File: config.mk
export PLATFORM = ihp-sg13g2
export DESIGN_NAME = proc_op_sequencer_flat
export DESIGN_NICKNAME = d
export VERILOG_FILES = /design/src/rtl/proc_op_sequencer_pkg.sv /design/src/rtl/proc_op_sequencer_if.sv /design/src/rtl/proc_op_sequencer_cmd_fifo.sv /design/src/rtl/proc_op_sequencer.sv /design/src/flat_wrapper.sv
export SDC_FILE = /design/constraint.sdc
export NUM_CORES = 1
export LEC_CHECK = 0
export ABC_CLOCK_PERIOD_IN_PS = 3150
export CORE_MARGIN = 17
export CORE_UTILIZATION = 65
export CTS_BUF_LIST = sg13g2_buf_8
export DETAILED_ROUTE_END_ITERATION = 10
export DONT_BUFFER_PORTS = 1
export HOLD_SLACK_MARGIN = 0.03
export PLACE_DENSITY = 0.86
export SLEW_MARGIN = 10
export SYNTH_ARGS = -nofsm -noshare
export SYNTH_HDL_FRONTEND = slang
export SYNTH_SLANG_ARGS = --single-unit
File: constraint.sdc
create_clock -name clk -period 3.15 [get_ports clk]
set_input_delay 0.63 -clock clk [delete_from_list [all_inputs] [get_ports clk]]
set_output_delay 0.63 -clock clk [all_outputs]
set_load 0.01 [all_outputs]
File: src/rtl/proc_op_sequencer_pkg.sv
// Shared definitions for the command-driven process sequencer:
// op codes, FSM state encoding and the queued command word layout.
package proc_seq_pkg;

  localparam logic [1:0] OP_PASS = 2'b00;
  localparam logic [1:0] OP_CPL  = 2'b01;
  localparam logic [1:0] OP_SHR  = 2'b10;
  localparam logic [1:0] OP_SHL  = 2'b11;

  localparam logic [1:0] S_IDLE   = 2'd0;
  localparam logic [1:0] S_LOAD   = 2'd1;
  localparam logic [1:0] S_ITER   = 2'd2;
  localparam logic [1:0] S_RESULT = 2'd3;

  typedef struct packed {
    logic [3:0] data;
    logic [1:0] op;
    logic [1:0] sh;
    logic [1:0] rpt;
  } cmd_word_t;

  localparam int CMD_W = $bits(cmd_word_t);

  function automatic cmd_word_t pack_cmd(input logic [3:0] data, input logic [1:0] op,
                                         input logic [1:0] sh, input logic [1:0] rpt);
    cmd_word_t w;
    w.data = data;
    w.op   = op;
    w.sh   = sh;
    w.rpt  = rpt;
    return w;
  endfunction

endpackage

File: src/rtl/proc_op_sequencer_if.sv
// Command and result handshake bundle between a command source/result consumer
// (master) and the sequencer (slave).
interface proc_op_sequencer_if;
  logic       cmd_valid;
  logic       cmd_ready;
  logic [3:0] cmd_data;
  logic [1:0] cmd_op;
  logic [1:0] cmd_sh;
  logic [1:0] cmd_rpt;
  logic       res_valid;
  logic       res_ready;
  logic [3:0] res_data;

  modport master (
    output cmd_valid, cmd_data, cmd_op, cmd_sh, cmd_rpt, res_ready,
    input  cmd_ready, res_valid, res_data
  );

  modport slave (
    input  cmd_valid, cmd_data, cmd_op, cmd_sh, cmd_rpt, res_ready,
    output cmd_ready, res_valid, res_data
  );
endinterface

File: src/rtl/proc_op_sequencer_cmd_fifo.sv
// Synchronous command FIFO; pointers carry one extra wrap bit so that
// full/empty/count fall out of a single subtraction.
module cmd_fifo #(
  parameter int DEPTH = 4,
  parameter int W     = 10
) (
  input  logic                       clk,
  input  logic                       reset,
  input  logic                       push,
  input  logic                       pop,
  input  logic [W-1:0]               wdata,
  output logic [W-1:0]               rdata,
  output logic                       full,
  output logic                       empty,
  output logic [$clog2(DEPTH):0]     count
);
  localparam int AW = $clog2(DEPTH);

  logic [W-1:0] mem [DEPTH];
  logic [AW:0]  wr_ptr;
  logic [AW:0]  rd_ptr;
  logic         do_push;
  logic         do_pop;

  assign count   = wr_ptr - rd_ptr;
  assign full    = (count == (AW+1)'(DEPTH));
  assign empty   = (count == '0);
  assign do_push = push && !full;
  assign do_pop  = pop && !empty;
  assign rdata   = mem[rd_ptr[AW-1:0]];

  always_ff @(posedge clk or posedge reset) begin
    if (reset) begin
      wr_ptr <= '0;
      rd_ptr <= '0;
    end else begin
      if (do_push) wr_ptr <= wr_ptr + 1'b1;
      if (do_pop)  rd_ptr <= rd_ptr + 1'b1;
    end
  end

  // Storage needs no reset: entries are only visible between the pointers.
  always_ff @(posedge clk) begin
    if (do_push) mem[wr_ptr[AW-1:0]] <= wdata;
  end

endmodule

File: src/rtl/proc_op_sequencer.sv
// Command-driven sequencer for the 4-bit register + process datapath: queues
// commands, runs each op repeat+1 times through the datapath, returns the result.
//
// state    | meaning
// ---------+-------------------------------------------------------------
// S_IDLE   | waiting for a queued command; pops the FIFO head when present
// S_LOAD   | datapath register loads the command operand
// S_ITER   | datapath register recirculates dp_out, once per extra pass
// S_RESULT | register held, dp_out presented as res_data until accepted
module proc_op_sequencer
  import proc_seq_pkg::*;
#(
  parameter int DEPTH = 4
) (
  input  logic                clk,
  input  logic                reset,
  proc_op_sequencer_if.slave  bus,
  output logic                dp_load,
  output logic                dp_rg,
  output logic [3:0]          dp_in,
  output logic [1:0]          dp_ch,
  output logic [1:0]          dp_sh,
  input  logic [3:0]          dp_out,
  output logic                busy
);

  logic [1:0]              state;
  cmd_word_t               cur;
  logic [1:0]              cnt;

  cmd_word_t               fifo_head;
  logic [CMD_W-1:0]        fifo_rdata;
  logic                    fifo_full;
  logic                    fifo_empty;
  logic [$clog2(DEPTH):0]  fifo_count;
  logic                    fifo_push;
  logic                    fifo_pop;
  logic                    fifo_count_unused;

  assign fifo_push         = bus.cmd_valid && !fifo_full;
  assign fifo_pop          = (state == S_IDLE) && !fifo_empty;
  assign fifo_head         = cmd_word_t'(fifo_rdata);
  assign fifo_count_unused = ^fifo_count;

  cmd_fifo #(
    .DEPTH (DEPTH),
    .W     (CMD_W)
  ) u_cmd_fifo (
    .clk   (clk),
    .reset (reset),
    .push  (fifo_push),
    .pop   (fifo_pop),
    .wdata (pack_cmd(bus.cmd_data, bus.cmd_op, bus.cmd_sh, bus.cmd_rpt)),
    .rdata (fifo_rdata),
    .full  (fifo_full),
    .empty (fifo_empty),
    .count (fifo_count)
  );

  always_ff @(posedge clk or posedge reset) begin
    if (reset) begin
      state <= S_IDLE;
      cur   <= '0;
      cnt   <= '0;
    end else begin
      case (state)
        S_IDLE: begin
          if (!fifo_empty) begin
            cur   <= fifo_head;
            cnt   <= fifo_head.rpt;
            state <= S_LOAD;
          end
        end
        S_LOAD: begin
          state <= (cnt != '0) ? S_ITER : S_RESULT;
        end
        S_ITER: begin
          cnt <= cnt - 2'd1;
          if (cnt == 2'd1) state <= S_RESULT;
        end
        S_RESULT: begin
          if (bus.res_ready) state <= S_IDLE;
        end
        default: state <= S_IDLE;
      endcase
    end
  end

  // Op select stays on cur_* through RESULT because dp_out is combinational on it.
  assign busy          = (state != S_IDLE);
  assign dp_load       = (state == S_LOAD) || (state == S_ITER);
  assign dp_rg         = (state == S_ITER);
  assign dp_in         = (state == S_LOAD) ? cur.data : 4'd0;
  assign dp_ch         = busy ? cur.op : 2'd0;
  assign dp_sh         = busy ? cur.sh : 2'd0;

  assign bus.cmd_ready = !fifo_full;
  assign bus.res_valid = (state == S_RESULT);
  assign bus.res_data  = bus.res_valid ? dp_out : 4'd0;

endmodule

File: src/flat_wrapper.sv
// flat-port wrapper written by rule: the top's interface ports become plain ports
module proc_op_sequencer_flat import proc_seq_pkg::*;
#(
  parameter int DEPTH = 4
)
  (clk, reset, dp_load, dp_rg, dp_in, dp_ch, dp_sh, dp_out, busy, bus_cmd_valid, bus_cmd_data, bus_cmd_op, bus_cmd_sh, bus_cmd_rpt, bus_res_ready, bus_cmd_ready, bus_res_valid, bus_res_data);
  proc_op_sequencer_if bus_i ();
  input  logic clk;
  input  logic reset;
  output logic dp_load;
  output logic dp_rg;
  output logic [3:0] dp_in;
  output logic [1:0] dp_ch;
  output logic [1:0] dp_sh;
  input  logic [3:0] dp_out;
  output logic busy;
  input wire logic [$bits(bus_i.cmd_valid)-1:0] bus_cmd_valid;
  input wire logic [$bits(bus_i.cmd_data)-1:0] bus_cmd_data;
  input wire logic [$bits(bus_i.cmd_op)-1:0] bus_cmd_op;
  input wire logic [$bits(bus_i.cmd_sh)-1:0] bus_cmd_sh;
  input wire logic [$bits(bus_i.cmd_rpt)-1:0] bus_cmd_rpt;
  input wire logic [$bits(bus_i.res_ready)-1:0] bus_res_ready;
  output wire logic [$bits(bus_i.cmd_ready)-1:0] bus_cmd_ready;
  output wire logic [$bits(bus_i.res_valid)-1:0] bus_res_valid;
  output wire logic [$bits(bus_i.res_data)-1:0] bus_res_data;
  assign bus_i.cmd_valid = bus_cmd_valid;
  assign bus_i.cmd_data = bus_cmd_data;
  assign bus_i.cmd_op = bus_cmd_op;
  assign bus_i.cmd_sh = bus_cmd_sh;
  assign bus_i.cmd_rpt = bus_cmd_rpt;
  assign bus_i.res_ready = bus_res_ready;
  assign bus_cmd_ready = bus_i.cmd_ready;
  assign bus_res_valid = bus_i.res_valid;
  assign bus_res_data = bus_i.res_data;
  proc_op_sequencer #(.DEPTH(DEPTH)) u_core (.clk(clk), .reset(reset), .bus(bus_i), .dp_load(dp_load), .dp_rg(dp_rg), .dp_in(dp_in), .dp_ch(dp_ch), .dp_sh(dp_sh), .dp_out(dp_out), .busy(busy));
endmodule
==> flow_metrics.tcl, run 1 <==
set metrics [dict create \
    crit_path_end_kind "output port" \
    taps 0 \
    ant_nets 0 \
    numCtsBuffers 17 \
    cts.path.max_buffers 2 \
    wire_per_inst_um 31.9 \
    worstSetupPathType "reg -> out" \
    nets 270 \
    wl_um 8170 \
    cts_tree "built" \
    initial_core_util_pct 68.6 \
    synth_cell_types 27 \
    route.detailed.drc 0 \
    timing.rr.start "u_core.u_cmd_fifo.rd_ptr[0]" \
    power_density_nw_per_um2 568 \
    cp-endpoint "bus_cmd_ready" \
    worst-path-stages 3 \
    final_common_cell "dfrbpq_1" \
    holdBufCountCts 0 \
    path_max_fanout 7 \
    clock.fmax_ghz 0.569 \
    grt_pass1_wl_um 12800 \
    final_cells 256 \
    hold_path_class "reg -> reg" \
    io_pins 35 \
    drt-initial-drc-count 100 \
    overflow 0 \
    irDropWorstVdd_uv 3170 \
    yosys.area.top_type "dfrbpq_1" \
    finClkSkew_ns 0.00499 \
    tightest_slew_ns 0.431 \
    worstSkewPairLatency_ns 0.22 \
    yosysSeqAreaShare_pct 57.6 \
    antenna_found_initial 0 \
    dp_slack_ns 1.46 \
    cpPeakStageDelay_ns 0.33 \
    reg2reg_to "u_core.u_cmd_fifo.mem[2][3]" \
    ys_warn_count 1 \
    synth_top_area_share_pct 57.6 \
    reg2reg_depth 5 \
    drv_slew 0 \
    setup_tns_ns 0 \
    grt_pass1_vias 1742 \
    die_h_um 121 \
    grt_max_degree 17 \
    fp-row-count 22 \
    cpMaxStageDelayCell "dfrbpq_1" \
    fin_ws_ns 1.39 \
    cts-root-buf "buf_8" \
    drv_fanout 1 \
    htreeDepth 4 \
    synth_area_um2 4930 \
    portBuffers 0 \
    syn_avg_cell_area_um2 25.7 \
    diodes 0 \
    cp-startpoint "u_core.u_cmd_fifo.rd_ptr[0]" \
    hold_viol 0 \
    drive_gt1_share_pct 8.20 \
    status "finished with violations" \
    cap_violations 0 \
    core_area_um2 7190 \
    gp_congestion 0.469 \
    dp.final_hpwl_um 6110 \
    drtPass1Iterations 4 \
    timing.reg2reg.setup_slack_ns 1.42 \
    worstSetupStartpointType "flip-flop" \
    critPathTopFamily "flip-flops" \
    p_leak_nw 144 \
    critical_path.cell_chain "xnor2_1, and3_1, inv_1" \
    final_cell_mix "dfrbpq_1 (58), mux2_1 (48), tiehi (40)" \
    fin_crit_ns 1.76 \
    cts.sinks 58 \
    cp.arrival_ns 1.13 \
    fin_crit_sh_pct 55.8 \
    clk_pin_slew_ns 0.03 \
    synth_area_leaders "dfrbpq_1 (58%), mux2_1 (18%), mux4_1 (7.7%), buf_8 (1.9%), xnor2_1 (1.8%)" \
    fp.dieW_um 121 \
    total_power_mw 3.17 \
    ys_ff_latch 58 \
    syn_inst 192 \
    area_growth_pct 13.0 \
    hold_slack_ns 0.316 \
    gr-usage-all-layers_pct 8.34 \
    routed_via_density 6.27 \
    rsz0062_at_grt "false" \
    vias 1606 \
    violations "fanout limit" \
    worst-path-buf-inv 1 \
    setup_viol 0 \
    slew_headroom_pct 82.8 \
    worstPathRequired_ns 2.52 \
    dp_cells 233 \
    ctsResizeCount 0 \
    cts_setup_buffers 0 \
    die-area_um2 14700 \
]
-- metal layers --
layer,vias to the layer above,GRT usage [%],routed length (um)
Metal4,0,0,149
Metal3,30,11.5,3380
Metal1,819,-,-
Metal2,757,23.2,4640
Metal5,-,0,0
-- cell type report --
class | count | area [um^2]
sequential | 58 | 2840
multi-input combinational | 113 | 1870
fill | 257 | 1610
clock buffer | 17 | 401
tie | 40 | 290
timing repair buffer | 13 | 94.3
inverter | 9 | 49.0
clock inverter | 6 | 32.7
-- worst register-to-register path, stage by stage, from the launching register on --
cell and delay, ns:
dfrbpq_1 0.33, xnor2_1 0.18, and3_1 0.21, nor4_2 0.37, buf_1 0.30, mux2_1 0.22
-- sequential cells by signal, indices dropped and copies added, names as in the netlist --
signal / cells
u_core.u_cmd_fifo.mem: 40
u_core.state: 2
u_core.cur: 8
u_core.u_cmd_fifo.wr_ptr: 3
u_core.u_cmd_fifo.rd_ptr: 3
u_core.cnt: 2
-- per-stage QoR --
step	utilization (%)	instance area [um^2]
after floorplan	-	5210
after global placement	71.5	5140
after detailed placement	71.5	5140
after CTS	77.6	5570
after global routing	77.6	5570
final	77.6	5570
-- cells by family after synthesis --
group | share of synthesized area [%]
AOI/OAI and AO/OA | 1.51
xor gates and xnor gates | 2.94
buffers and inverters | 4.42
DFF | 57.6
muxes | 25.4
other | 0.147
and+or+nand+nor | 7.98
-- report_power, final --
group | internal (mW) | switching [mW]
Sequential | 1.52 | 0.179
Combinational | 0.507 | 0.351
Clock | 0.397 | 0.209
Total | 2.43 | 0.739
-- synth_stat cells --
cell,count
dfrbpq_1,58
mux2_1,48
mux4_1,10
and2_1,9
inv_1,9
nor2b_1,8
xnor2_1,6
and3_1,4
buf_8,4
xor2_1,4
buf_1,3
buf_4,3
nor2_1,3
o21ai_1,3
a21oi_1,2
a221oi_1,2
nand2_1,2
nand3_1,2
nor3_1,2
nor3_2,2
nor4_2,2
buf_2,1
nand2b_1,1
nand4_1,1
nor4_1,1
or2_1,1
tiehi,1
-- how the worst min path moves through the flow --
stage	to	cells past startpoint	startpoint	slack [ns]
2_1_floorplan	u_core.u_cmd_fifo.wr_ptr[2]	1	u_core.u_cmd_fifo.wr_ptr[2]	0.29
3_3_place_gp	u_core.u_cmd_fifo.wr_ptr[2]	1	u_core.u_cmd_fifo.wr_ptr[2]	0.30
3_5_place_dp	u_core.u_cmd_fifo.wr_ptr[2]	1	u_core.u_cmd_fifo.wr_ptr[2]	0.30
4_1_cts	u_core.cur[2]	1	u_core.cur[2]	0.32
5_1_grt	u_core.cur[9]	1	u_core.cur[9]	0.33
6_report	u_core.cur[2]	1	u_core.cur[2]	0.32
Note: power is estimated with default switching activity, not from simulation.
==> run 2, diff against run 1 <==
--- a/config.mk
+++ b/config.mk
@@ -5,14 +5,14 @@
 export SDC_FILE = /design/constraint.sdc
 export NUM_CORES = 1
 export LEC_CHECK = 0
-export ABC_CLOCK_PERIOD_IN_PS = 3150
+export ABC_CLOCK_PERIOD_IN_PS = 1700
 export CORE_MARGIN = 17
-export CORE_UTILIZATION = 65
+export CORE_UTILIZATION = 63
 export CTS_BUF_LIST = sg13g2_buf_8
 export DETAILED_ROUTE_END_ITERATION = 10
 export DONT_BUFFER_PORTS = 1
 export HOLD_SLACK_MARGIN = 0.03
-export PLACE_DENSITY = 0.86
+export PLACE_DENSITY = 0.83
 export SLEW_MARGIN = 10
 export SYNTH_ARGS = -nofsm -noshare
 export SYNTH_HDL_FRONTEND = slang
==> constraint.sdc (replaced) <==
create_clock -name clk -period 1.7 [get_ports clk]
set_input_delay 0.34 -clock clk [delete_from_list [all_inputs] [get_ports clk]]
set_output_delay 0.34 -clock clk [all_outputs]
set_load 0.01 [all_outputs]
==> flow_metrics.tcl, run 2 (synthesis gave the netlist of run 1 again) <==
set metrics [dict create \
    fin_ws_ns 0.257 \
    fin_crit_sh_pct 84.9 \
    setup_tns_ns 0 \
    reg2reg_depth 5 \
    dpl_cell_area_um2 5180 \
    multiInputGateArea_um2 1870 \
    path_max_fanout 8 \
    rsz0062_at_grt "false" \
    clock.fmax_ghz 0.693 \
    gp_congestion 0.553 \
    holdBufCountCts 0 \
    setup_viol 0 \
    worst-path-stages 5 \
    wl_um 7690 \
    diodes 0 \
    irDropWorstVdd_uv 5650 \
    cp.arrival_ns 1.54 \
    swShare_pct 23.0 \
    die_h_um 122 \
    timing.rr.start "u_core.u_cmd_fifo.rd_ptr[0]" \
    drt-initial-drc-count 72 \
    final_common_cell "dfrbpq_1" \
    holdPathStages 1 \
    io_pins 35 \
    dp.final_hpwl_um 5880 \
    critical_path.cell_chain "buf_1, buf_1, mux4_1, nor3_1, a221oi_1" \
    clk_pin_slew_ns 0.03 \
    hold_start "bus_res_ready" \
    pwr-share-seq_pct 52.8 \
    fp-row-count 22 \
    power_density_nw_per_um2 1050 \
    gr-usage-all-layers_pct 7.47 \
    portBuffers 0 \
    seq_area_um2 2840 \
    nets 273 \
    drive_gt1_share_pct 8.49 \
    grt_pass1_wl_um 11900 \
    hold_viol 0 \
    routed_via_density 6.09 \
    drv_fanout 1 \
    cts-root-buf "buf_8" \
    dp_slack_ns 0.282 \
    cpMaxStageDelayCell "buf_1" \
    critPathTopFamily "buffers and inverters" \
    n_fill_cell 276 \
    cts_setup_buffers 0 \
    core_area_um2 7300 \
    finalInstanceArea_um2 5610 \
    worstSetupStartpointType "flip-flop" \
    cts.path.max_buffers 2 \
    internal_power_mw 4.52 \
    numCtsBuffers 17 \
    worstPathRequired_ns 1.79 \
    p_leak_nw 148 \
    grt_pass1_vias 1662 \
    crit_path_end_kind "flip-flop" \
    cpMostUsedCell "buf_1" \
    whs_endpoint "u_core.state[1]" \
    fp.dieW_um 122 \
    tightest_slew_ns 0.366 \
    power_switching_mw 1.35 \
    timing.reg2reg.setup_slack_ns 0.26 \
    worstSetupPathType "reg -> reg" \
    die-area_um2 15000 \
    htreeDepth 4 \
    cap_violations 0 \
    final_cell_mix "dfrbpq_1 (58), mux2_1 (48), tiehi (40)" \
    hold_path_class "in -> reg" \
    violations "fanout limit" \
    overflow 0 \
    status "finished with violations" \
    antenna_found_initial 0 \
    cts_tree "built" \
    slew_headroom_pct 85.4 \
    drtPass1Iterations 4 \
    largest_register_ffs 40 \
    wire_per_inst_um 29.7 \
    worst-path-buf-inv 2 \
    ctsResizeCount 0 \
    fin_crit_ns 1.44 \
    ant_nets 0 \
    vias 1577 \
    comb_power_share_pct 28.0 \
    reg2reg_to "u_core.cnt[1]" \
    initial_core_util_pct 67.5 \
    cts.sinks 58 \
    area_growth_pct 13.8 \
    cpPeakStageDelay_ns 0.37 \
    grt_max_degree 17 \
    finClkSkew_ns 0.00422 \
    route.detailed.drc 0 \
    taps 0 \
    worstSkewPairLatency_ns 0.22 \
    drv_slew 0 \
    p_clk_share_pct 19.2 \
    hold_slack_ns 0.195 \
    total_power_mw 5.87 \
]
==> run 2: changes by cell type in the layout (fill, tap and decap cells not counted) <==
cell / before / now
buf_1: 13 / 15
buf_8: 17 / 18
==> run 2: worst max path at each step <==
stage | from | end | slack [ns]
global placement | u_core.u_cmd_fifo.rd_ptr[0] | u_core.cnt[1] | 0.33
floorplan | u_core.u_cmd_fifo.rd_ptr[0] | u_core.u_cmd_fifo.mem[3][1] | 0.64
detailed placement | u_core.u_cmd_fifo.rd_ptr[0] | u_core.cnt[1] | 0.28
global route | u_core.u_cmd_fifo.rd_ptr[0] | u_core.cnt[1] | 0.17
finish | u_core.u_cmd_fifo.rd_ptr[0] | u_core.cnt[1] | 0.26
CTS | u_core.u_cmd_fifo.rd_ptr[0] | u_core.cnt[1] | 0.25
==> run 2: power by group through the flow <==
stage	Combinational, mW	Sequential (mW)	Clock [mW]
2_1_floorplan	1.45	3.01	0
3_3_place_gp	1.58	3.09	0
3_5_place_dp	1.64	3.12	0
4_1_cts	1.65	3.11	1.14
5_1_grt	1.79	3.16	1.20
6_report	1.65	3.10	1.12
==> run 2: area by class of cell <==
class	instances	area share, %
clock buffer	17	7.15
clock inverter	6	0.582
inverter	9	0.873
timing repair buffer	16	2.36
multi-input combinational	113	33.2
tie	40	5.17
sequential	58	50.6
==> run 2: per-layer routing <==
layer	vias up	routed length, um	track usage (%)
Metal2	702	4060	18.6
Metal4	0	257	0.463
Metal3	43	3380	11.8
Metal5	-	0	0
Metal1	832	-	-
==> run 2: per-stage QoR <==
step | util, % | std cells
CTS | 76.8 | 259
global placement | 70.9 | 236
global route | 76.8 | 259
finish | 76.8 | 259
floorplan | - | 231
detailed placement | 70.9 | 236
==> run 3, diff against run 2 <==
--- a/config.mk
+++ b/config.mk
@@ -5,7 +5,7 @@
 export SDC_FILE = /design/constraint.sdc
 export NUM_CORES = 1
 export LEC_CHECK = 0
-export ABC_CLOCK_PERIOD_IN_PS = 1700
+export ABC_CLOCK_PERIOD_IN_PS = 1400
 export CORE_MARGIN = 17
 export CORE_UTILIZATION = 63
 export CTS_BUF_LIST = sg13g2_buf_8
==> constraint.sdc (replaced) <==
create_clock -name clk -period 1.4 [get_ports clk]
set_input_delay 0.28 -clock clk [delete_from_list [all_inputs] [get_ports clk]]
set_output_delay 0.28 -clock clk [all_outputs]
set_load 0.01 [all_outputs]
==> flow_metrics.tcl, run 3 (synthesis gave the netlist of run 1 again) <==
set metrics [dict create \
    status "finished with violations" \
    violations "fanout limit" \
    ctsResizeCount 0 \
    setup_viol 0 \
    fin_ws_ns 0.0999 \
    n_fill_cell 284 \
    fin_crit_ns 1.30 \
    drive_gt1_share_pct 8.81 \
    hold_start "bus_res_ready" \
    fp.dieW_um 122 \
    dp_cells 238 \
    path_max_fanout 7 \
    gr-usage-all-layers_pct 7.63 \
    core_area_um2 7300 \
    area_growth_pct 13.9 \
    setup_tns_ns 0 \
    fp-row-count 22 \
    worstPathRequired_ns 1.12 \
    wl_um 7890 \
    cpPeakStageDelay_ns 0.26 \
    worstSetupStartpointType "flip-flop" \
    irDropWorstVdd_uv 11500 \
    overflow 0 \
    io_pins 35 \
    timing.reg2reg.setup_slack_ns 0.13 \
    finClkSkew_ns 0.00447 \
    cp.arrival_ns 1.02 \
    die-area_um2 15000 \
    tightest_slew_ns 0.348 \
    rsz0062_at_grt "false" \
    cts-root-buf "buf_8" \
    ant_nets 0 \
    drt-initial-drc-count 83 \
    gp_congestion 0.557 \
    diodes 0 \
    numCtsBuffers 17 \
    holdBufCountCts 0 \
    total_power_mw 7.14 \
    final_common_cell "dfrbpq_1" \
    hold_viol 0 \
    worstSetupPathType "reg -> out" \
    route.detailed.drc 0 \
    cpMaxStageDelayCell "dfrbpq_1" \
    dp.final_hpwl_um 6150 \
    nets 275 \
    cap_violations 0 \
    hold_slack_ns 0.138 \
    grt_pass1_vias 1735 \
    cts_tree "built" \
    slew_headroom_pct 86.1 \
    crit_path_end_kind "output port" \
    cts_setup_buffers 0 \
    p_leak_nw 146 \
    grt_pass1_wl_um 12400 \
    vias 1572 \
    wire_per_inst_um 30.2 \
    grt_max_degree 17 \
    cts.sinks 58 \
    cp-startpoint "u_core.u_cmd_fifo.wr_ptr[0]" \
    drtPass1Iterations 4 \
    largest_register_ffs 40 \
    antenna_found_initial 0 \
    htreeDepth 4 \
    portBuffers 0 \
    hold_path_class "in -> reg" \
    die_h_um 122 \
    final_cells 261 \
    power_density_nw_per_um2 1270 \
    dp_slack_ns 0.111 \
    initial_core_util_pct 67.5 \
    critical_path.cell_chain "xnor2_1, and3_2, inv_1" \
    clk_pin_slew_ns 0.03 \
    taps 0 \
    drv_slew 0 \
    timing.rr.start "u_core.u_cmd_fifo.wr_ptr[0]" \
    worstSkewPairLatency_ns 0.22 \
    final_cell_mix "dfrbpq_1 (58), mux2_1 (48), tiehi (40)" \
    clock.fmax_ghz 0.769 \
    fin_crit_sh_pct 92.9 \
    cts.path.max_buffers 2 \
    routed_via_density 6.02 \
    drv_fanout 1 \
]
-- run 3: cell count changes in the layout (fill, tap and decap cells not counted) --
| cell | delta |
|---|---|
| buf_1 | +2 |
| and3_1 | -1 |
| and3_2 | +1 |
| buf_4 | +1 |
| buf_8 | -1 |
-- run 3: final timing paths --
kind,depth (start not counted),endpoint
setup / recovery,3,bus_cmd_ready
hold / removal,1,u_core.state[1]
setup reg to reg,5,u_core.u_cmd_fifo.mem[3][2]
hold reg to reg,1,u_core.u_cmd_fifo.mem[1][2]
max in group asynchronous,2,u_core.cur[6]
min in group asynchronous,1,u_core.cur[4]
-- run 3: metrics by stage --
step                      area (um^2)  utilization (%)
after floorplan                  5210                -
after global placement           5180             71.0
after detailed placement         5180             71.0
after CTS                        5620             76.9
after global routing             5620             76.9
final                            5620             76.9
-- run 3: final cells by class --
cell class	count	area [um^2]	share of cell area [%]
sequential	58	2840	50.6
multi-input combinational	113	1870	33.2
clock buffer	17	401	7.14
tie	40	290	5.17
timing repair buffer	18	138	2.45
inverter	9	49.0	0.872
clock inverter	6	32.7	0.581
-- run 3: routing by layer --
| layer | wire length, um | track usage (%) | part of all wire [%] | vias to the layer above |
|---|---|---|---|---|
| Metal1 | - | - | - | 832 |
| Metal5 | 0 | 0 | 0 | - |
| Metal4 | 199 | 0 | 2.5 | 0 |
| Metal3 | 3390 | 12.1 | 43 | 31 |
| Metal2 | 4300 | 19.4 | 54 | 709 |
-- run 3: where the power goes --
| group | switching, mW | internal (mW) | total [mW] |
|---|---|---|---|
| sequential | 0.347 | 3.43 | 3.77 |
| combinational | 0.834 | 1.17 | 2.01 |
| clock | 0.464 | 0.892 | 1.36 |
| total | 1.65 | 5.49 | 7.14 |
-- run 3: critical path, delay by kind of cell (launching register included) --
kind	cells	cell delay, ns
DFF	1	0.26
xor gates and xnor gates	1	0.19
and+or+nand+nor	1	0.26
buffers and inverters	1	0.10
